### src/rtl/gopher_game_pkg.sv
// rtl/gopher_game_pkg.sv - shared state encoding, default parameters and saturating add
package gopher_game_pkg;

  typedef enum logic [2:0] {
    ST_IDLE       = 3'd0,
    ST_LOAD       = 3'd1,
    ST_WAIT_INPUT = 3'd2,
    ST_CHECK      = 3'd3,
    ST_DELAY      = 3'd4,
    ST_ROUND_END  = 3'd5,
    ST_GAME_OVER  = 3'd6
  } state_t;

  localparam int DEF_N_HOLES      = 16;
  localparam int DEF_TIMER_W      = 26;
  localparam int DEF_INIT_TIMEOUT = 1000;
  localparam int DEF_TIMEOUT_STEP = 100;
  localparam int DEF_MIN_TIMEOUT  = 200;
  localparam int DEF_DELAY_CYCLES = 50;
  localparam int DEF_SCORE_W      = 16;
  localparam int DEF_ROUND_W      = 4;
  localparam int DEF_LIVES        = 3;

  // a + b clamped to the all-ones value of a width-bit field
  function automatic logic [31:0] sat_add(input logic [31:0] a, input logic [31:0] b,
                                          input int width);
    logic [32:0] sum;
    logic [32:0] max_v;
    sum   = {1'b0, a} + {1'b0, b};
    max_v = (33'd1 << width) - 33'd1;
    return (sum > max_v) ? max_v[31:0] : sum[31:0];
  endfunction

endpackage

### src/rtl/game_down_timer.sv
// rtl/game_down_timer.sv - loadable down-counter that holds at zero
module game_down_timer #(
  parameter int TIMER_W = 26
) (
  input  logic               clk,
  input  logic               rst_n,
  input  logic               load,
  input  logic               en,
  input  logic [TIMER_W-1:0] load_value,
  output logic               zero
);

  logic [TIMER_W-1:0] count_q;
  logic [TIMER_W-1:0] count_d;

  // load has priority over counting; the count never wraps below zero
  always_comb begin
    count_d = count_q;
    if (load) begin
      count_d = load_value;
    end else if (en && (count_q != '0)) begin
      count_d = count_q - TIMER_W'(1);
    end
  end

  // counter register
  always_ff @(posedge clk or negedge rst_n) begin
    if (!rst_n) begin
      count_q <= '0;
    end else begin
      count_q <= count_d;
    end
  end

  assign zero = (count_q == '0);

endmodule

### src/rtl/gopher_game_ctrl.sv
// rtl/gopher_game_ctrl.sv - whack-a-mole sequencer; BONUS_LIFE_EN adds a clean-round extra life
module gopher_game_ctrl
  import gopher_game_pkg::*;
#(
  parameter int N_HOLES      = DEF_N_HOLES,
  parameter int TIMER_W      = DEF_TIMER_W,
  parameter int INIT_TIMEOUT = DEF_INIT_TIMEOUT,
  parameter int TIMEOUT_STEP = DEF_TIMEOUT_STEP,
  parameter int MIN_TIMEOUT  = DEF_MIN_TIMEOUT,
  parameter int DELAY_CYCLES = DEF_DELAY_CYCLES,
  parameter int SCORE_W      = DEF_SCORE_W,
  parameter int ROUND_W      = DEF_ROUND_W,
  parameter int LIVES        = DEF_LIVES
) (
  input  logic                         clk,
  input  logic                         rst_n,
  input  logic                         start_game,
  output logic                         us_req,
  output logic                         us_restart,
  input  logic [$clog2(N_HOLES)-1:0]   us_number,
  input  logic                         us_done,
  input  logic                         us_all_selected,
  input  logic                         user_valid,
  input  logic [$clog2(N_HOLES)-1:0]   user_number,
  output logic [$clog2(N_HOLES)-1:0]   target_number,
  output logic                         target_valid,
  output logic                         hit,
  output logic                         miss,
  output logic                         round_done,
  output logic [SCORE_W-1:0]           score,
  output logic [ROUND_W-1:0]           round,
  output logic [$clog2(LIVES+1)-1:0]   lives,
  output logic                         game_over
);

  localparam int HOLE_W = $clog2(N_HOLES);
  localparam int LIFE_W = $clog2(LIVES + 1);

  localparam logic [TIMER_W-1:0] INIT_T = TIMER_W'(INIT_TIMEOUT);
  localparam logic [TIMER_W-1:0] STEP_T = TIMER_W'(TIMEOUT_STEP);
  localparam logic [TIMER_W-1:0] MIN_T  = TIMER_W'(MIN_TIMEOUT);
  localparam logic [TIMER_W:0]   STEP_PLUS_MIN =
    (TIMER_W+1)'(TIMEOUT_STEP) + (TIMER_W+1)'(MIN_TIMEOUT);
  // timers expire on the cycle their count is zero, so they are loaded with N-1
  localparam logic [TIMER_W-1:0] DELAY_LOAD =
    (DELAY_CYCLES == 0) ? '0 : TIMER_W'(DELAY_CYCLES - 1);
  localparam logic [LIFE_W-1:0]  LIVES_L = LIFE_W'(LIVES);

  state_t              state_q,        state_d;
  logic [HOLE_W-1:0]   target_q,       target_d;
  logic [HOLE_W-1:0]   user_q,         user_d;
  logic                pressed_q,      pressed_d;
  logic                tvalid_q,       tvalid_d;
  logic                us_req_q,       us_req_d;
  logic                us_restart_q,   us_restart_d;
  logic                hit_q,          hit_d;
  logic                miss_q,         miss_d;
  logic                round_done_q,   round_done_d;
  logic [SCORE_W-1:0]  score_q,        score_d;
  logic [ROUND_W-1:0]  round_q,        round_d;
  logic [LIFE_W-1:0]   lives_q,        lives_d;
  logic                game_over_q,    game_over_d;
  logic [TIMER_W-1:0]  cur_timeout_q,  cur_timeout_d;
`ifdef BONUS_LIFE_EN
  logic                clean_round_q,  clean_round_d;
`endif

  logic                react_load;
  logic                react_en;
  logic                react_zero;
  logic [TIMER_W-1:0]  react_load_value;
  logic                delay_load;
  logic                delay_en;
  logic                delay_zero;
  logic [LIFE_W-1:0]   lives_next;
  logic                is_hit;

  assign react_load_value = (cur_timeout_q == '0) ? '0 : cur_timeout_q - TIMER_W'(1);

  game_down_timer #(.TIMER_W(TIMER_W)) u_react_timer (
    .clk        (clk),
    .rst_n      (rst_n),
    .load       (react_load),
    .en         (react_en),
    .load_value (react_load_value),
    .zero       (react_zero)
  );

  game_down_timer #(.TIMER_W(TIMER_W)) u_delay_timer (
    .clk        (clk),
    .rst_n      (rst_n),
    .load       (delay_load),
    .en         (delay_en),
    .load_value (DELAY_LOAD),
    .zero       (delay_zero)
  );

  // next-state and next-output computation for the game sequencer
  always_comb begin
    state_d        = state_q;
    target_d       = target_q;
    user_d         = user_q;
    pressed_d      = pressed_q;
    tvalid_d       = tvalid_q;
    us_req_d       = us_req_q;
    us_restart_d   = 1'b0;
    hit_d          = 1'b0;
    miss_d         = 1'b0;
    round_done_d   = 1'b0;
    score_d        = score_q;
    round_d        = round_q;
    lives_d        = lives_q;
    game_over_d    = game_over_q;
    cur_timeout_d  = cur_timeout_q;
`ifdef BONUS_LIFE_EN
    clean_round_d  = clean_round_q;
`endif
    react_load     = 1'b0;
    react_en       = 1'b0;
    delay_load     = 1'b0;
    delay_en       = 1'b0;
    lives_next     = lives_q;
    is_hit         = pressed_q && (user_q == target_q);

    unique case (state_q)
      ST_IDLE, ST_GAME_OVER: begin
        if (start_game) begin
          score_d       = '0;
          round_d       = '0;
          lives_d       = LIVES_L;
          cur_timeout_d = INIT_T;
          game_over_d   = 1'b0;
          us_restart_d  = 1'b1;
          us_req_d      = 1'b1;
`ifdef BONUS_LIFE_EN
          clean_round_d = 1'b1;
`endif
          state_d       = ST_LOAD;
        end
      end

      ST_LOAD: begin
        if (us_done) begin
          target_d   = us_number;
          react_load = 1'b1;
          us_req_d   = 1'b0;
          tvalid_d   = 1'b1;
          state_d    = ST_WAIT_INPUT;
        end
      end

      ST_WAIT_INPUT: begin
        react_en = 1'b1;
        // a press in the expiry cycle still counts as a press
        if (user_valid) begin
          user_d    = user_number;
          pressed_d = 1'b1;
          tvalid_d  = 1'b0;
          state_d   = ST_CHECK;
        end else if (react_zero) begin
          pressed_d = 1'b0;
          tvalid_d  = 1'b0;
          state_d   = ST_CHECK;
        end
      end

      ST_CHECK: begin
        if (is_hit) begin
          hit_d   = 1'b1;
          score_d = SCORE_W'(sat_add(32'(score_q), 32'(round_q) + 32'd1, SCORE_W));
        end else begin
          miss_d     = 1'b1;
          lives_next = (lives_q != '0) ? lives_q - LIFE_W'(1) : '0;
          lives_d    = lives_next;
`ifdef BONUS_LIFE_EN
          clean_round_d = 1'b0;
`endif
        end
        if (lives_next == '0) begin
          game_over_d = 1'b1;
          state_d     = ST_GAME_OVER;
        end else if (us_all_selected) begin
          state_d = ST_ROUND_END;
        end else begin
          delay_load = 1'b1;
          state_d    = ST_DELAY;
        end
      end

      ST_ROUND_END: begin
        round_done_d = 1'b1;
        us_restart_d = 1'b1;
        round_d      = ROUND_W'(sat_add(32'(round_q), 32'd1, ROUND_W));
        if ({1'b0, cur_timeout_q} >= STEP_PLUS_MIN) begin
          cur_timeout_d = cur_timeout_q - STEP_T;
        end else begin
          cur_timeout_d = MIN_T;
        end
`ifdef BONUS_LIFE_EN
        if (clean_round_q && (lives_q < LIVES_L)) begin
          lives_d = lives_q + LIFE_W'(1);
        end
        clean_round_d = 1'b1;
`else
        lives_d = lives_q;
`endif
        delay_load = 1'b1;
        state_d    = ST_DELAY;
      end

      ST_DELAY: begin
        delay_en = 1'b1;
        if (delay_zero) begin
          us_req_d = 1'b1;
          state_d  = ST_LOAD;
        end
      end

      default: begin
        state_d = ST_IDLE;
      end
    endcase
  end

  // state and registered outputs
  always_ff @(posedge clk or negedge rst_n) begin
    if (!rst_n) begin
      state_q       <= ST_IDLE;
      target_q      <= '0;
      user_q        <= '0;
      pressed_q     <= 1'b0;
      tvalid_q      <= 1'b0;
      us_req_q      <= 1'b0;
      us_restart_q  <= 1'b0;
      hit_q         <= 1'b0;
      miss_q        <= 1'b0;
      round_done_q  <= 1'b0;
      score_q       <= '0;
      round_q       <= '0;
      lives_q       <= LIVES_L;
      game_over_q   <= 1'b0;
      cur_timeout_q <= INIT_T;
`ifdef BONUS_LIFE_EN
      clean_round_q <= 1'b1;
`endif
    end else begin
      state_q       <= state_d;
      target_q      <= target_d;
      user_q        <= user_d;
      pressed_q     <= pressed_d;
      tvalid_q      <= tvalid_d;
      us_req_q      <= us_req_d;
      us_restart_q  <= us_restart_d;
      hit_q         <= hit_d;
      miss_q        <= miss_d;
      round_done_q  <= round_done_d;
      score_q       <= score_d;
      round_q       <= round_d;
      lives_q       <= lives_d;
      game_over_q   <= game_over_d;
      cur_timeout_q <= cur_timeout_d;
`ifdef BONUS_LIFE_EN
      clean_round_q <= clean_round_d;
`endif
    end
  end

  assign us_req        = us_req_q;
  assign us_restart    = us_restart_q;
  assign target_number = target_q;
  assign target_valid  = tvalid_q;
  assign hit           = hit_q;
  assign miss          = miss_q;
  assign round_done    = round_done_q;
  assign score         = score_q;
  assign round         = round_q;
  assign lives         = lives_q;
  assign game_over     = game_over_q;

endmodule

### config.mk
export PLATFORM = asap7
export DESIGN_NAME = gopher_game_ctrl
export DESIGN_NICKNAME = d
export VERILOG_FILES = /design/src/rtl/gopher_game_pkg.sv /design/src/rtl/game_down_timer.sv /design/src/rtl/gopher_game_ctrl.sv
export SDC_FILE = /design/constraint.sdc
export NUM_CORES = 1
export LEC_CHECK = 0
export BUFFER_PORTS_ARGS = -buffer_cell BUFx2_ASAP7_75t_R
export CORE_UTILIZATION = 45
export CORNER = BC
export CTS_CLUSTER_DIAMETER = 25
export DETAILED_ROUTE_END_ITERATION = 16
export HOLD_SLACK_MARGIN = 6.0
export PLACE_DENSITY = 0.64
export SYNTH_ARGS = -nofsm -noshare
export SYNTH_HDL_FRONTEND = slang
export SYNTH_SLANG_ARGS = --single-unit
### constraint.sdc
# times in ps, capacitances in fF
create_clock -name clk -period 765 [get_ports clk]
set_input_delay 114.75 -clock clk [delete_from_list [all_inputs] [get_ports clk]]
set_output_delay 114.75 -clock clk [all_outputs]
set_load 5 [all_outputs]
[Word level (Yosys, flattened, before mapping)]
Index checks and enable logic that the tools add are counted.
Word-level totals
  register bits after elaboration: 119
  input port bits: 14
Cells by class
  add/sub/neg operators: 8
  magnitude comparators: 3
  eq/ne operators: 13
  multiplexer cells: 54
  reduce and logical (&&, ||, !) cells: 29
Operator list (count)
  26-bit two-way mux: 7
  26-bit logical NOT: 3
  26-bit by 1-bit subtractor with 26-bit output, second input constant: 3
  26-bit case mux with 2 select lines: 1
  26-bit nonzero test: 2
  16-bit two-way mux: 3
  16-bit case mux with 2 select lines: 1
  26-bit by 9-bit >= comparator with 1-bit output, second input constant: 1
  26-bit by 7-bit subtractor with 26-bit output, second input constant: 1
  1-bit two-way mux: 22
  3-bit case mux with 6 select lines: 1
  16-bit by 5-bit adder with 17-bit output: 1
  17-bit by 16-bit > comparator with 1-bit output, second input constant: 1
  3-bit two-way mux: 5
  2-bit nonzero test: 7
  4-bit by 1-bit adder with 5-bit output, second input constant: 2
  2-bit two-way mux: 5
  2-bit inequality test, second input constant: 5
  2-bit AND reduction: 5
  3-bit == test, second input constant: 3
  3-bit AND reduction: 3
  4-bit two-way mux: 2
  1-bit case mux with 2 select lines: 4
  4-bit case mux with 2 select lines: 1
  14 further kinds: 18

[Longest topological paths before layout]
Gate-level depths: netlist of run 1.
  word-level depth: 8
  mapped depth: 10

[Modules after synthesis]
A second synthesis of run 1 with hierarchy kept.
Second synthesis, totals
  cell total of the unflattened synthesis: 883
  area total of the unflattened synthesis: 122.151 µm²
By module, submodules not included
  gopher_game_ctrl: times used 1, cells each 477, area each 64.852 µm², seq. area each 24.640 µm²
  game_down_timer: times used 2, cells each 203, area each 28.650 µm², seq. area each 9.856 µm²

[Least setup slack after synthesis of run 1]
OpenSTA, ideal clock, no wires.
  path type: register -> register
  from: reg round_q[0], in the netlist round[0]
  to: reg score_q[14], in the netlist score[14]
  arrival time: 245.8 ps
  required time: 759.1 ps
  slack: 513.3 ps
  stages on the path, launching flop included: 11
  path buffers: 2
  period minus slack after synthesis: 251.7 ps
  cells stage by stage: DFFASRHQNx1 BUFx2 AND2x2 FAx1 INVx1 MAJx2 OA21x2 BUFx2 OR2x2 OR4x1 OA211x2
Between the ends
  word-level cells in the longest chain between the ends: 6
RTL lines
  from (decl): line gopher_game_ctrl.sv:60  | logic [ROUND_W-1:0] round_q, round_d;
  from (signal assigned): line gopher_game_ctrl.sv:258  | round_q <= round_d;
  4-bit by 1-bit adder with 5-bit output (*): line gopher_game_ctrl.sv:170  | score_d = SCORE_W'(sat_add(32'(score_q), 32'(round_q) + 32'd1, SCORE_W));
  16-bit by 5-bit adder with 17-bit output (*): line gopher_game_pkg.sv:29  | sum = {1'b0, a} + {1'b0, b};
  17-bit by 16-bit > comparator with 1-bit output: line gopher_game_pkg.sv:31  | return (sum > max_v) ? max_v[31:0] : sum[31:0];
  16-bit two-way mux (*): line gopher_game_pkg.sv:31
  16-bit two-way mux (*): line gopher_game_ctrl.sv:168  | if (is_hit) begin
  16-bit case mux with 2 select lines (*): line gopher_game_ctrl.sv:125  | unique case (state_q)
  to (signal assigned): line gopher_game_ctrl.sv:257  | score_q <= score_d;
  to (decl): line gopher_game_ctrl.sv:59  | logic [SCORE_W-1:0] score_q, score_d;
Every way passes the cells marked *; elsewhere a longest branch is shown, timed or not. The select of a mux whose other input is x is not followed.
A chain may end at the register's enable or synchronous reset.

[Worst setup path after layout of run 1]
  from: reg state_q[2]
  to: reg cur_timeout_q[16]
Between the ends
  word-level cells in the longest chain between the ends: 4
  elaborated cells on any way between the ends: 8
  classes of those cells: eq/ne: 3; mux: 1; reduce/logical: 4
RTL lines
  from (decl): line gopher_game_ctrl.sv:49  | state_t state_q, state_d;
  from (signal assigned): line gopher_game_ctrl.sv:247  | state_q <= state_d;
  3-bit == test / 3-bit logical NOT (equally long branches): line gopher_game_ctrl.sv:125
  2-bit OR reduction: line gopher_game_ctrl.sv:125
  2-bit inequality test (no source line) / 2-bit nonzero test (equally long branches)
  2-bit AND reduction (no source line)
  to (signal assigned): line gopher_game_ctrl.sv:261  | cur_timeout_q <= cur_timeout_d;
  to (decl): line gopher_game_ctrl.sv:63  | logic [TIMER_W-1:0] cur_timeout_q, cur_timeout_d;
Several ways; a longest one is shown, not always the timed one.

==> metrics.md, run 1 <==
| Metric | Value |
|---|---|
| Outcome | `finished, final reports clean` |
| Post-synthesis adder-cell area fraction | `less than 1%` |
| Max Slew Vio Count | `0` |
| Post-CTS Setup Inserts | `0` |
| Critical path class | `flip-flop to flip-flop` |
| Root Driver | `BUFx4` |
| Crit-path max cell delay | `roughly 68 ps` |
| DPL Wire Length | `roughly 1400 um` |
| Drc violations | `0` |
| Area of the core | `approximately 230 um^2` |
| Data required, critical path | `811 ps` |
| PnR worst setup slack | `between 400 and 500 ps` |
| VDD IR-drop max | `approximately 0.0025 V` |
| GRT Overall Usage | `about 8%` |
| Dpl ws | `around 430 ps` |
| CTS buffer count | `17` |
| CP most frequent cell | `XNOR2x2` |
| Post-synthesis average cell area | `around 0.14 um^2` |
| Fin crit period | `about 310 ps` |
| M4 WL | `approximately 150 um` |
| CP Max Fanout | `19` |
| Layout area overhead | `12.5%` |
| Die Y | `17.3 um` |
| Crit share post-route | `40.7%` |
| Fin cells | `989` |
| Post-synthesis xor/xnor area fraction | `6.56%` |
| Critical path's slowest cell | `DFFASRHQNx1` |
| Clock skew | `between 4 and 5 ps` |
| Family with the most delay on the worst path | `simple AND/OR/NAND/NOR gates` |
| Htree depth | `4` |
| Grt total ovfl | `0` |
| First-pass GRT wire length | `between 3000 and 4000 um` |
| Final setup viols | `0` |
| Layout Utilization | `roughly half` |
| Top Ports | `47` |
| WL M3 | `931 um` |
| Final TNS setup | `0 ps` |
| Post-route ant nets | `0` |
| Per-cell routed wire length | `roughly 2 um` |
| Vias/cell | `around 7.3` |
| Share of the synthesized area in the top cell type | `42.1%` |
| Clk buf depth | `2` |
| Final WL | `just under 2000 um` |
| Clock sink total | `117` |
| Pwr dens | `8750 nW/um^2` |
| Post-route cell area | `between 100 and 150 um^2` |
| Gpl congestion | `between 0.5 and 0.6` |
| Final #Nets | `879` |
| Total power draw | `roughly 1.0 mW` |
| Initial DRC Count | `around 240` |
| Leading area contributor after synthesis | `DFFASRHQNx1` |
| Port bufs | `46` |
| Leakage Power | `a little over 60 nW` |
| Synth area leaders | `DFFASRHQNx1 (42%), AND3x1 (6.1%), XNOR2x2 (5.0%)` |
| Clock latency on the worst-skew pair | `around 63 ps` |
| Instance area after placement | `approximately 110 um^2` |
| Share of layout cells above drive strength 1 | `a little over a quarter` |
| Wl on M2 | `860 um` |
| Max Cap Violations | `0` |
| Slew Limit Headroom | `between 30% and 40%` |
| Compound-Gate Fraction of Synth Area | `19.6%` |
| Initial cell density of the core | `45.7%` |
| Row count | `56` |
| Post-Syn Area | `between 100 and 150 um^2` |
| CTS tree | `done` |
| WP data arrival | `between 300 and 400 ps` |
| Worst setup EP type | `flip-flop` |
| Critical-path cell list | `XNOR2x2 > NAND3x1 > AND2x4 > INVx2 > AND2x2 > XNOR2x2 > OA21x2` |
| Largest net degree at the start of global routing | `67` |
| Final hold vios | `0` |
| Sequential fraction of the synthesis area | `between 40% and 50%` |
| DRT Pass-1 Iters | `4` |
| # fillers | `1,219` |
| # hold bufs at CTS | `0` |
| Reg clk slew, reported paths | `between 10 and 15 ps` |
| Final Hold Slack | `around 40 ps` |
| ANT cells | `0` |
| Die width | `between 15 and 20 um` |
| Measured slew at the worst slew-check pin | `~220 ps` |
| Post-synth ARST share | `100%` |
| Via count | `roughly 7,200` |
| Synth cell types | `44` |
| Total die area | `around 300 um^2` |
| Post-synthesis register bit count | `between 100 and 150` |
| HP Class | `flip-flop to flip-flop` |
| RSZ-0062 raised after global routing | `no` |
| Yosys warns | `1` |
| Vias in the first global route | `6,401` |
| Simple-gate area share of the yosys netlist | `about a quarter` |
| Synthesized instance count | `between 700 and 800` |
| Bufs and invs on worst path | `1` |
| Max Clk Rate | `between 3000 and 4000 MHz` |
| CP Launch Type | `flip-flop` |
| Number of cells after detailed placement | `957` |
| Most used DFF post-synth | `DFFASRHQNx1` |
| Largest family of logic cells by synthesized area | `simple AND/OR/NAND/NOR gates` |
| Post-CTS sizing | `0` |
placed cells by master, fill, tap and decap left out, drive strengths merged, types with 12 or more instances in the layout:
| cell type | count |
|---|---|
| DFFASRHQN | 117 |
| AND2 | 34 |
| OR3 | 27 |
| AND3 | 75 |
| OA21 | 50 |
| INV | 80 |
| BUF | 68 |
| NAND2 | 31 |
| XNOR2 | 34 |
| AOI21 | 28 |
| TIEHI | 117 |
| NOR2 | 23 |
| AO21 | 32 |
| OAI21 | 18 |
| OR2 | 12 |
| AND4 | 30 |
| AND5 | 13 |
worst register-to-register path, stage by stage (launching register included):
cell	delay [ps]
DFFASRHQNx1	68
XNOR2x2	40
NAND3x1	55
AND2x4	37
INVx2	28
AND2x2	32
XNOR2x2	21
OA21x2	15
final timing paths:
check	end	start	cells after the start	slack, ps
worst max-delay path	cur_timeout_q[16]	state_q[2]	7	453
worst max register to register	cur_timeout_q[16]	state_q[2]	7	453
max in group asynchronous	cur_timeout_q[3]	rst_n	2	584
worst min-delay path	pressed_q	pressed_q	1	39
min in group asynchronous	us_restart	rst_n	1	66
worst min register to register	pressed_q	pressed_q	1	39
kinds of logic (layout without fill, tap and decap cells):
logic type / count (synthesis) / count (layout)
buffers and inverters: 120 / 150
DFF: 117 / 117
xor gates and xnor gates: 43 / 43
adders and majority gates: 3 / 3
other: 1 / 117
and+or+nand+nor: 266 / 266
AOI/OAI and AO/OA: 181 / 181
state kept, by name (all words and copies together) (netlist names), 2 cells and up:
signal                 flops
score                     16
u_react_timer.count_q     26
u_delay_timer.count_q     26
target_number              4
lives                      2
user_q                     4
state_q                    3
cur_timeout_q             24
round                      4
Yosys cell counts (5+ instances only):
cell type    instances
AO22x1               9
AO21x1              31
BUFx6f               5
OA21x2              50
NOR2x1              22
OR4x1                8
NOR3x1               5
AOI211x1             6
OAI22x1              6
OR2x2               12
OAI21x1             18
AO32x1               7
BUFx2               30
XNOR2x2             33
OR3x1               27
AND3x1              74
AND2x2              33
AND5x1              11
NAND2x1             31
XOR2x2               9
BUFx3               10
INVx1               70
AOI21x1             28
DFFASRHQNx1        117
AND4x1              30
AO221x1              8
OA211x2             10
area by class of cell:
type | count | area (um^2) | share of cell area [%]
Clock buffer | 21 | 4.14 | 3.49
Inverter | 71 | 3.12 | 2.63
Tap cell | 112 | 3.27 | 2.76
Clock inverter | 11 | 1.47 | 1.24
Multi-Input combinational cell | 493 | 53.6 | 45.2
Timing Repair Buffer | 47 | 3.46 | 2.92
Sequential cell | 117 | 44.4 | 37.4
Tie cell | 117 | 5.12 | 4.32
power breakdown:
| part | internal (mW) | switching, mW | total [mW] |
|---|---|---|---|
| registers | 0.248 | 0.0791 | 0.327 |
| logic | 0.204 | 0.232 | 0.437 |
| clock network | 0.161 | 0.112 | 0.273 |
| total | 0.613 | 0.423 | 1.04 |
routing by layer:
layer,global-route usage (%),up-vias,part of all wire [%]
M7,0,-,0
M6,0,0,0
M5,2.24,0,1.9
M4,1.93,41,7.4
M3,15.1,351,47
M2,21.2,4126,44
M1,-,2720,-
Power figures use the tool's default switching activity.
==> inputs of run 2 (changes only) <==
Settings changed: PLACE_DENSITY 0.64 to 0.66.
Clock period 765 ps to 260 ps, I/O delays scaled along.
==> metrics.md, run 2 (synthesized netlist as in run 1, its figures left out) <==
| Metric | Value |
|---|---|
| Pwr dens | `~26,000 nW/um^2` |
| CTS buffer count | `17` |
| DPL Wire Length | `~1500 um` |
| Outcome | `finished, final reports clean` |
| RSZ-0062 raised after global routing | `no` |
| Combinational share of power | `roughly 47%` |
| Layout area overhead | `17.1%` |
| First-pass GRT wire length | `about 3400 um` |
| GRT Overall Usage | `8.63%` |
| Crit-path max cell delay | `55 ps` |
| Max Slew Vio Count | `0` |
| Total power draw | `roughly 3.2 mW` |
| Final WL | `around 2100 um` |
| M4 WL | `168 um` |
| Switching pwr | `1.26 mW` |
| Wl on M2 | `874 um` |
| CTS tree | `done` |
| Vias in the first global route | `roughly 6,700` |
| Initial cell density of the core | `between 40% and 50%` |
| Via count | `roughly 7,500` |
| Clock sink total | `117` |
| Clk buf depth | `2` |
| Net Sw Frac | `approximately two fifths` |
| Sequential share of power | `between 20 and 30%` |
| Largest net degree at the start of global routing | `38` |
| Final hold vios | `0` |
| Top flop regs | `u_delay_timer.count_q: 26 flops, u_react_timer.count_q: 26 flops, cur_timeout_q: 24 flops` |
| Per-cell routed wire length | `just over 2 um` |
| Fin crit period | `between 200 and 250 ps` |
| Clock share of power | `between 20% and 30%` |
| Max Cap Violations | `0` |
| Drc violations | `0` |
| Int Power | `approximately 1.9 mW` |
| Final #Nets | `approximately 940` |
| Most frequent cells in the layout | `DFFASRHQNx1 (117), TIEHIx1 (117), AND3x1 (74), INVx1 (70), BUFx2 (67)` |
| Share of layout cells above drive strength 1 | `about a third` |
| Crit share post-route | `95.0%` |
| Htree depth | `4` |
| Bufs and invs on worst path | `0` |
| Vias/cell | `7.16` |
| Area of the core | `~230 um^2` |
| CP Max Fanout | `12` |
| Total die area | `roughly 300 um^2` |
| Clock skew | `~6 ps` |
| PnR worst setup slack | `12.9 ps` |
| Max Clk Rate | `4050 MHz` |
| CP Launch Type | `flip-flop` |
| Slew Limit Headroom | `between 70 and 80%` |
| VDD IR-drop max | `0.00709 V` |
| Reg clk slew, reported paths | `between 10 and 15 ps` |
| WL M3 | `slightly above 1000 um` |
| Post-route ant nets | `0` |
| DRT Pass-1 Iters | `4` |
| Leakage Power | `67.0 nW` |
| R2R Setup Slk | `approximately 13 ps` |
| Clock latency on the worst-skew pair | `64 ps` |
| Critical path class | `flip-flop to flip-flop` |
| Layout Utilization | `53.6%` |
| HP Class | `input port to async pin` |
| Root Driver | `BUFx4` |
| Worst setup EP type | `flip-flop` |
| Die Y | `17.3 um` |
| Port bufs | `46` |
| Initial DRC Count | `approximately 160` |
| Row count | `56` |
| Data required, critical path | `between 300 and 400 ps` |
| Top Ports | `47` |
| Post-CTS sizing | `0` |
| Die width | `around 17 um` |
| Critical-path cell list | `AND3x1 > AND3x4 > AND5x2 > NOR2x1 > OA21x2 > OR3x1` |
| Family with the most delay on the worst path | `simple AND/OR/NAND/NOR gates` |
| WP data arrival | `304 ps` |
| Grt total ovfl | `0` |
| Gpl congestion | `approximately 0.59` |
| Dpl ws | `about 11 ps` |
| ANT cells | `0` |
| Measured slew at the worst slew-check pin | `approximately 74 ps` |
| Critical path's slowest cell | `DFFASRHQNx1` |
| Final setup viols | `0` |
| Final TNS setup | `0 ps` |
run 2: cell count changes in the layout (fill, tap and decap cells not counted):
cell,delta
BUFx12,+1
BUFx2,+21
BUFx3,+36
BUFx6f,+4
CKINVDCx5p33,-2
INVx3,+1
INVx4,+2
INVx5,-3
NOR2x1,+1
run 2: layout make-up:
type                       count  area, um^2
fill                        1273         107
multi-input combinational    494        53.6
sequential                   117        44.4
timing repair buffer         108        8.72
tie                          117        5.12
clock buffer                  22        4.37
tap                          112        3.27
inverter                      71        3.12
clock inverter                 9       0.773
run 2: layer usage:
metal	GRT usage, %	part of all wire (%)	vias up
M5	1.83	1.7	2
M6	0	0	2
M7	0	0.047	-
M3	16.9	49	375
M4	1.99	8.0	47
M1	-	-	2844
M2	21.5	41	4253
run 2: final timing paths:
path	start	endpoint	cells after the start
worst min-delay path	rst_n	u_react_timer.count_q[22]	3
worst max-delay path	cur_timeout_q[2]	u_react_timer.count_q[9]	6
min in group clk	user_valid	target_valid	4
max in group asynchronous	rst_n	score[10]	4
worst min register to register	pressed_q	pressed_q	1
worst max register to register	cur_timeout_q[2]	u_react_timer.count_q[9]	6
run 2: power by group through the flow:
stage	logic, mW	registers (mW)	clock network, mW
4_1_cts	1.48	0.893	0.805
2_1_floorplan	1.29	0.868	0
6_report	1.48	0.893	0.800
3_3_place_gp	1.46	0.903	0
3_5_place_dp	1.46	0.903	0
5_1_grt	1.54	0.906	0.832
run 2: metrics by stage:
| step | std cells | hold slack, ps | cell area [um^2] |
|---|---|---|---|
| floorplan | 847 | 13.2 | 110 |
| global placement | 997 | 37.9 | 117 |
| detailed placement | 997 | 38.3 | 117 |
| CTS | 1048 | 6.74 | 123 |
| global route | 1050 | 7.47 | 123 |
| finish | 1050 | 9.12 | 123 |
run 2: repair_timing:
item                                    4_1_cts  5_1_grt
hold buffers                                 20        1
setup buffers                                 0        0
hold endpoints to repair                     40        1
endpoints found under the setup margin        0        1
run 2: worst reg2reg max path: stages (launching register included):
cell and delay, ps:
DFFASRHQNx1 55, AND3x1 36, AND3x4 33, AND5x2 42, NOR2x1 32, OA21x2 23
OR3x1 19
==> inputs of run 3 (changes only) <==
Settings changed: REMOVE_ABC_BUFFERS set to 1.
==> metrics.md, run 3 (synthesized netlist as in run 1, its figures left out) <==
| Metric | Value |
|---|---|
| Outcome | `finished, final reports clean` |
| DPL Wire Length | `approximately 1500 um` |
| Final #Nets | `950` |
| Vias in the first global route | `6,714` |
| Via count | `7,541` |
| Leakage Power | `approximately 68 nW` |
| Total die area | `299 um^2` |
| Die width | `~17 um` |
| CTS tree | `done` |
| Final Hold Slack | `about 11 ps` |
| Gpl congestion | `roughly 0.58` |
| # fillers | `1,237` |
| HP Class | `input port to flip-flop` |
| Area of the core | `around 230 um^2` |
| Critical-path cell list | `AND3x2 > AND3x4 > AND5x2 > NOR2x1 > OA21x2 > OR3x1` |
| Top Ports | `47` |
| RSZ-0062 raised after global routing | `no` |
| Final setup viols | `0` |
| Clock latency on the worst-skew pair | `~62 ps` |
| Clock skew | `3.82 ps` |
| Drc violations | `0` |
| Final WL | `a little over 2000 um` |
| Post-CTS Setup Inserts | `0` |
| Layout Utilization | `between 50% and 60%` |
| Max Clk Rate | `approximately 4100 MHz` |
| Fin crit period | `246 ps` |
| ANT cells | `0` |
| WP data arrival | `between 300 and 400 ps` |
| Initial cell density of the core | `a little under half` |
| Measured slew at the worst slew-check pin | `roughly 110 ps` |
| Htree depth | `4` |
| Final hold vios | `0` |
| Worst setup EP type | `flip-flop` |
| Critical path's slowest cell | `DFFASRHQNx1` |
| Vias/cell | `7.12` |
| Slew Limit Headroom | `around 65%` |
| Wl on M2 | `around 850 um` |
| Pwr dens | `approximately 25,000 nW/um^2` |
| Share of layout cells above drive strength 1 | `32.5%` |
| Root Driver | `BUFx4` |
| Final TNS setup | `0 ps` |
| Post-route ant nets | `0` |
| Crit share post-route | `a little over nine tenths` |
| Per-cell routed wire length | `about 1.9 um` |
| CTS buffer count | `17` |
| Port bufs | `between 40 and 50` |
| Crit-path max cell delay | `55 ps` |
| Most frequent cells in the layout | `DFFASRHQNx1 (117), TIEHIx1 (117), AND3x1 (73), INVx1 (70), BUFx2 (70)` |
| M4 WL | `about 160 um` |
| Row count | `56` |
| GRT Overall Usage | `approximately 8.6%` |
| Clk buf depth | `2` |
| First-pass GRT wire length | `3360 um` |
| R2R Setup Slk | `between 10 and 15 ps` |
| WL M3 | `roughly 1000 um` |
| Initial DRC Count | `182` |
| CP Launch Type | `flip-flop` |
| Critical path class | `flip-flop to flip-flop` |
| Max Cap Violations | `0` |
| Top flop regs | `u_delay_timer.count_q: 26 flops, u_react_timer.count_q: 26 flops, cur_timeout_q: 24 flops` |
| DRT Pass-1 Iters | `4` |
| Data required, critical path | `approximately 320 ps` |
| VDD IR-drop max | `between 0.007 and 0.008 V` |
| Clock sink total | `approximately 120` |
| Layout area overhead | `17.6%` |
| Die Y | `between 15 and 20 um` |
| Total power draw | `roughly 3.1 mW` |
| Largest net degree at the start of global routing | `34` |
| Max Slew Vio Count | `0` |
| Reg clk slew, reported paths | `about 11 ps` |
| Grt total ovfl | `0` |
| CP Max Fanout | `12` |
## run 3: changes by cell type in the layout (fill, tap and decap cells not counted), sizes merged
cell	previous run	this run
BUF	130	142
INV	80	77
## run 3: final timing paths
path,from,end,depth (start not counted)
setup reg to reg,cur_timeout_q[2],u_react_timer.count_q[9],6
min in group asynchronous,rst_n,cur_timeout_q[23],3
max in group asynchronous,rst_n,cur_timeout_q[21],4
hold reg to reg,pressed_q,pressed_q,1
setup / recovery,cur_timeout_q[2],u_react_timer.count_q[9],6
hold / removal,us_all_selected,u_delay_timer.count_q[25],3
## run 3: worst max-delay path: cells and delay by family (launching register included)
family / cells / cell delay, ps
DFF: 1 / 55
AOI/OAI and AO/OA: 1 / 23
and+or+nand+nor: 5 / 157
## run 3: area by class of cell
type | instances | area (um^2) | area share (%)
clock buffers | 25 | 4.43 | 3.58
clock inverters | 6 | 0.510 | 0.412
inverters | 71 | 3.12 | 2.52
multi-input cells | 494 | 53.7 | 43.3
flip-flops and latches | 117 | 44.4 | 35.8
well taps | 112 | 3.27 | 2.64
tie cells | 117 | 5.12 | 4.13
repair buffers | 117 | 9.46 | 7.64
## run 3: routing by layer
layer / up-vias / share of wire (%) / global-route usage [%]
M4: 46 / 7.5 / 1.90
M7: - / 0 / 0
M1: 2863 / - / -
M6: 0 / 0 / 0
M5: 0 / 2.2 / 2.29
M2: 4266 / 41 / 21.2
M3: 366 / 49 / 16.7
## run 3: what timing repair did
| item | CTS | global route |
|---|---|---|
| gates resized for setup | 0 | 1 |
| hold buffers | 20 | 0 |
| hold endpoints to repair | 39 | 0 |
| endpoints found under the setup margin | 0 | 6 |
## run 3: power by group
part | internal [mW] | leakage [nW] | switching, mW
Clock | 0.478 | 4.48 | 0.291
Combinational | 0.696 | 50.8 | 0.779
Sequential | 0.728 | 12.5 | 0.168
## run 3: per-stage QoR
stage | worst slack [ps] | instance area, um^2 | cells
6_report | 13.8 | 124 | 1059
5_1_grt | 6.43 | 124 | 1059
4_1_cts | 2.54 | 124 | 1058
3_5_place_dp | 5.80 | 117 | 1007
3_3_place_gp | 8.87 | 117 | 1007
2_1_floorplan | -13.1 | 106 | 798
